==> src/rtl/writeback_arbiter.sv <==
// Register-file write port master: merges single-cycle ALU results with FIFO-buffered
// load results and tracks outstanding loads per destination for decode stalls.
module writeback_arbiter #(
    parameter int XLEN       = 32,
    parameter int AMOUNT     = 16,
    parameter int ADDRESSLEN = 4,
    parameter int DEPTH      = 2
) (
    input  logic                  clk,
    input  logic                  reset,
    input  logic                  alu_valid,
    output logic                  alu_ready,
    input  logic [ADDRESSLEN-1:0] alu_rd,
    input  logic [XLEN-1:0]       alu_data,
    input  logic                  ld_valid,
    output logic                  ld_ready,
    input  logic [ADDRESSLEN-1:0] ld_rd,
    input  logic [XLEN-1:0]       ld_data,
    input  logic                  iss_valid,
    input  logic [ADDRESSLEN-1:0] iss_rd,
    output logic [AMOUNT-1:0]     pend,
    output logic [XLEN-1:0]       data,
    output logic [ADDRESSLEN-1:0] rd,
    output logic                  wEn
);
    localparam int PW = $clog2(DEPTH);
    localparam int CW = PW + 1;

    logic [ADDRESSLEN-1:0] f_rd   [DEPTH];
    logic [XLEN-1:0]       f_data [DEPTH];
    logic [PW-1:0]         wr_ptr, rd_ptr;
    logic [CW-1:0]         count;

    logic                  full, push, pop, wr_sel;
    logic [ADDRESSLEN-1:0] wr_rd;
    logic [XLEN-1:0]       wr_data;
    logic [AMOUNT-1:0]     pend_nxt;

    assign full      = (count == CW'(DEPTH));
    assign ld_ready  = !full;
    assign alu_ready = !full;
    assign push      = ld_valid && !full;
    // A full FIFO takes priority so buffered loads always drain; otherwise ALU first.
    assign pop       = full || (!alu_valid && count != '0);

    always_comb begin
        wr_sel  = 1'b0;
        wr_rd   = '0;
        wr_data = '0;
        if (pop) begin
            wr_sel  = 1'b1;
            wr_rd   = f_rd[rd_ptr];
            wr_data = f_data[rd_ptr];
        end else if (alu_valid) begin
            wr_sel  = 1'b1;
            wr_rd   = alu_rd;
            wr_data = alu_data;
        end
    end

    // Clear before set so a re-issued load to the same register stays outstanding.
    always_comb begin
        pend_nxt = pend;
        if (pop)
            pend_nxt[f_rd[rd_ptr]] = 1'b0;
        if (iss_valid && iss_rd != '0)
            pend_nxt[iss_rd] = 1'b1;
        pend_nxt[0] = 1'b0;
    end

    always_ff @(posedge clk) begin
        if (push) begin
            f_rd[wr_ptr]   <= ld_rd;
            f_data[wr_ptr] <= ld_data;
        end
    end

    always_ff @(posedge clk) begin
        if (reset) begin
            wr_ptr <= '0;
            rd_ptr <= '0;
            count  <= '0;
            pend   <= '0;
            wEn    <= 1'b0;
            rd     <= '0;
            data   <= '0;
        end else begin
            if (push)
                wr_ptr <= wr_ptr + 1'b1;
            if (pop)
                rd_ptr <= rd_ptr + 1'b1;
            case ({push, pop})
                2'b10:   count <= count + CW'(1);
                2'b01:   count <= count - CW'(1);
                default: count <= count;
            endcase
            pend <= pend_nxt;
            // x0 writes are consumed but never reach the register file.
            wEn  <= wr_sel && (wr_rd != '0);
            if (wr_sel) begin
                rd   <= wr_rd;
                data <= wr_data;
            end
        end
    end
endmodule

==> config.mk <==
export PLATFORM = asap7
export DESIGN_NAME = writeback_arbiter
export DESIGN_NICKNAME = d
export VERILOG_FILES = /design/src/rtl/writeback_arbiter.sv
export SDC_FILE = /design/constraint.sdc
export NUM_CORES = 1
export LEC_CHECK = 0
export BUFFER_PORTS_ARGS = -buffer_cell BUFx2_ASAP7_75t_R
export CAP_MARGIN = 15
export CORE_ASPECT_RATIO = 1.25
export CORE_MARGIN = 1
export CORE_UTILIZATION = 40
export CORNER = BC
export CTS_CLUSTER_DIAMETER = 40
export DETAILED_ROUTE_END_ITERATION = 8
export GPL_ROUTABILITY_DRIVEN = 0
export SLEW_MARGIN = 5
export SYNTH_ARGS = -nofsm -noshare
export SYNTH_HDL_FRONTEND = slang
export SYNTH_SLANG_ARGS = --single-unit
==> constraint.sdc <==
# times in ps, capacitances in fF
create_clock -name clk -period 360 [get_ports clk]
set_input_delay 36 -clock clk [delete_from_list [all_inputs] [get_ports clk]]
set_output_delay 36 -clock clk [all_outputs]
set_load 0.5 [all_outputs]
==> flow_summary.toml <==
[outcome]
outcome = "finished clean"

[clock_network]
cts_hold_buf = 60
cts_tree = "done"
clk_pin_slew_worst_paths_ps = 12
cts_buffers = 17
cts.path.max_buffers = 2
cts-root-buf = "BUFx4"
clock_latency_ps = 62
cts_resized = 0
numClockSinks = 129
postCtsSetupBuffers = 0
cts_max_level = 4

[global_route]
grt_pass1_wl_mm = 2.813
grt_pass1_vias = 6015
grtUsageTotal = 0.07989
top_usage_layer = "M2"
grt-ovfl-total = 0
use_m3 = 0.1569
grt_use_m2 = 0.1662
grtUsagem4 = 0.02596
grt_max_degree = 73

[detailed_routing]
drt_wl_total_mm = 1.764
wirelength_m2_um = 659
wl_per_cell_um = 1.879
avgViaCountPerCell = 6.483
drcViolationCount = 0
drt_iter0_markers = 124
drtAntennaViolNets = 0
dr.pass1.iters = 4
wl_m3_um = 846
via_count = 6088
wl_m4_um = 133

[synth]
syn_area_um2 = 84.54
ys_seq_area_frac = 0.4450
yosysMostFrequentCell = "DFFHQNx1"
synth_top_area_frac = 0.4450
ys.flop_type = "DFFHQNx1"
yosys_warnings = 1
async_flop_share = 0
synth_cells = 627
synth_area_per_cell_um2 = 0.1348
synth.distinct_cells = 32
synth_common_cells = "DFFHQNx1, AO21x1, NOR2x1"
ys_ff_latch = 129
synth_area_leaders = "DFFHQNx1, AO21x1, NOR2x1"
syn_nets = 708
synth_top_area_cell = "DFFHQNx1"

[place]
dp.final_hpwl_mm = 1.255
dp.cells = 836
io_buffer_count = 134

[power_and_ir_drop]
switching_share = 0.2535
power_frac_comb = 0.210
intPower_w = 0.001344
pwr_density_cell_mw_per_mm2 = 17070
p_leak_nw = 63.64
clkPwrFrac = 0.387
pwr-share-seq = 0.403
vdd_drop_max_mv = 3.769
p_total_w = 0.001801
p_switching_w = 0.0004564

[cells_and_area]
num-nets-final = 889
drive_above_1_share = 0.4738
layout.cells.non_filler = 939
diodes = 0
syn_to_final_growth_pct = 24.78

[setup_path]
critPathLaunchType = "flip-flop"
reg2reg_depth = 5
rrSetupSlack_ps = 121
r2r_start = "count[0]"
crit_type = "reg2reg"
critPathBufInv = 2
path_cells = "INVx2, OA211x2, BUFx6f, AND2x2, AO21x1"
endpoint_kind = "flip-flop"
crit_fanout = 37
required_ps = 415
crit_family = "compound AO/OA/AOI/OAI gates"
slowest_stage = "OA211x2"
crit_arrival_ps = 295
max_stage_delay_ps = 62
rr_endpoint = "f_rd[0][2]"

[floorplanning]
die_w_um = 15.00
design.die.area_um2 = 273.8
coreArea_um2 = 206.5
die_y_um = 18.25
ios = 136
initial_core_util = 0.4095
fp-row-count = 59

[timing]
skew_ps = 3.764
relSlewSlack = 0.5105
setup-violations-final = 0
period_needed_ps = 239.5
clock.fmax_mhz = 4175
tightest_slew_ps = 156.7
finalCritPeriodShare = 0.6653
drv_slew = 0
rsz0062_at_grt = "no"
setup_tns_ps = 0
hold_viol = 0

[hold_path]
worstHoldPathType = "in2reg"
min_to = "f_rd[1][1]"
hold_depth = 3
hold_path_startpoint = "ld_rd[1]"

[run]
cap_violations = 0
[layout by cell type (no fill, tap or decap), types with 3 or more instances in the layout]
cell type	count
OR4x1	6
AND4x1	5
AOI21x1	6
BUFx24	3
NOR2x1	74
BUFx2	209
NAND2x1	3
AOI221x1	4
INVx1	61
AND5x1	6
AO21x1	75
BUFx3	5
BUFx10	16
OR2x2	35
AND2x2	45
OR5x1	6
AND3x1	7
BUFx12	4
OR3x1	11
OA211x2	10
OA21x2	13
DFFHQNx1	129
OAI21x1	37
AO222x2	32
[worst max-delay path by stage]
stage	start	to	slack, ps	depth (start not counted)
after global routing	count[0]	f_rd[0][2]	116	5
after CTS	count[0]	f_rd[0][2]	131	5
after detailed placement	count[0]	f_rd[0][2]	129	5
after floorplan	count[0]	pend[4]	185	5
final	count[0]	f_rd[0][2]	121	5
after global placement	count[0]	f_rd[0][2]	128	5
[cells by family after synthesis]
group,share of synthesized area
flip-flops,0.4450
other,0.0005174
XOR/XNOR,0.003794
buffers and inverters,0.08641
AO/OA/AOI/OAI,0.2516
AND/OR/NAND/NOR,0.2127
[state kept, by name (all words and copies together) (netlist names), named ones only]
signal / cells
count: 2
data: 32
f_data: 64
f_rd: 8
pend: 15
rd: 4
rd_ptr: 1
wEn: 1
wr_ptr: 1
[metal layers]
metal | vias to the layer above | share of wire
M3 | 339 | 0.48
M4 | 120 | 0.075
M5 | 0 | 0.071
M2 | 3113 | 0.37
M7 | - | 0
M6 | 0 | 0
M1 | 2516 | -
[metrics by stage]
stage               hold WS (ps)  utilization  setup slack (ps)  area [µm²]
floorplan                  37.20            -             185.2       84.53
global placement           39.27       0.4555             128.1       94.04
detailed placement         40.57       0.4555             129.1       94.04
CTS                      0.01035       0.5071             131.1       104.7
global route              0.2270       0.5109             115.6       105.5
finish                     2.696       0.5109             120.5       105.5
[tightest hold or removal path: cells and delay by family]
| family | cells | cell delay, ps |
|---|---|---|
| compound gates | 1 | 15 |
| buf+inv | 2 | 24 |
[area by class of cell]
| type | instances | area (µm²) |
|---|---|---|
| timing repair buffer | 212 | 15.67 |
| multi-input combinational | 383 | 39.57 |
| tie | 1 | 0.04374 |
| clock buffer | 29 | 6.022 |
| fill | 1071 | 101.0 |
| sequential | 129 | 37.62 |
| clock inverter | 3 | 0.2479 |
| inverter | 64 | 2.872 |
| tap | 118 | 3.441 |
[power by group through the flow]
stage                     clock, W  sequential, W  combinational, W
after global routing      0.000722       0.000731          0.000397
final                     0.000697       0.000726          0.000378
after detailed placement         0       0.000741          0.000362
after floorplan                  0       0.000733          0.000312
after global placement           0       0.000740          0.000358
after CTS                 0.000706       0.000726          0.000377
Note: power is estimated with default switching activity, not from simulation.
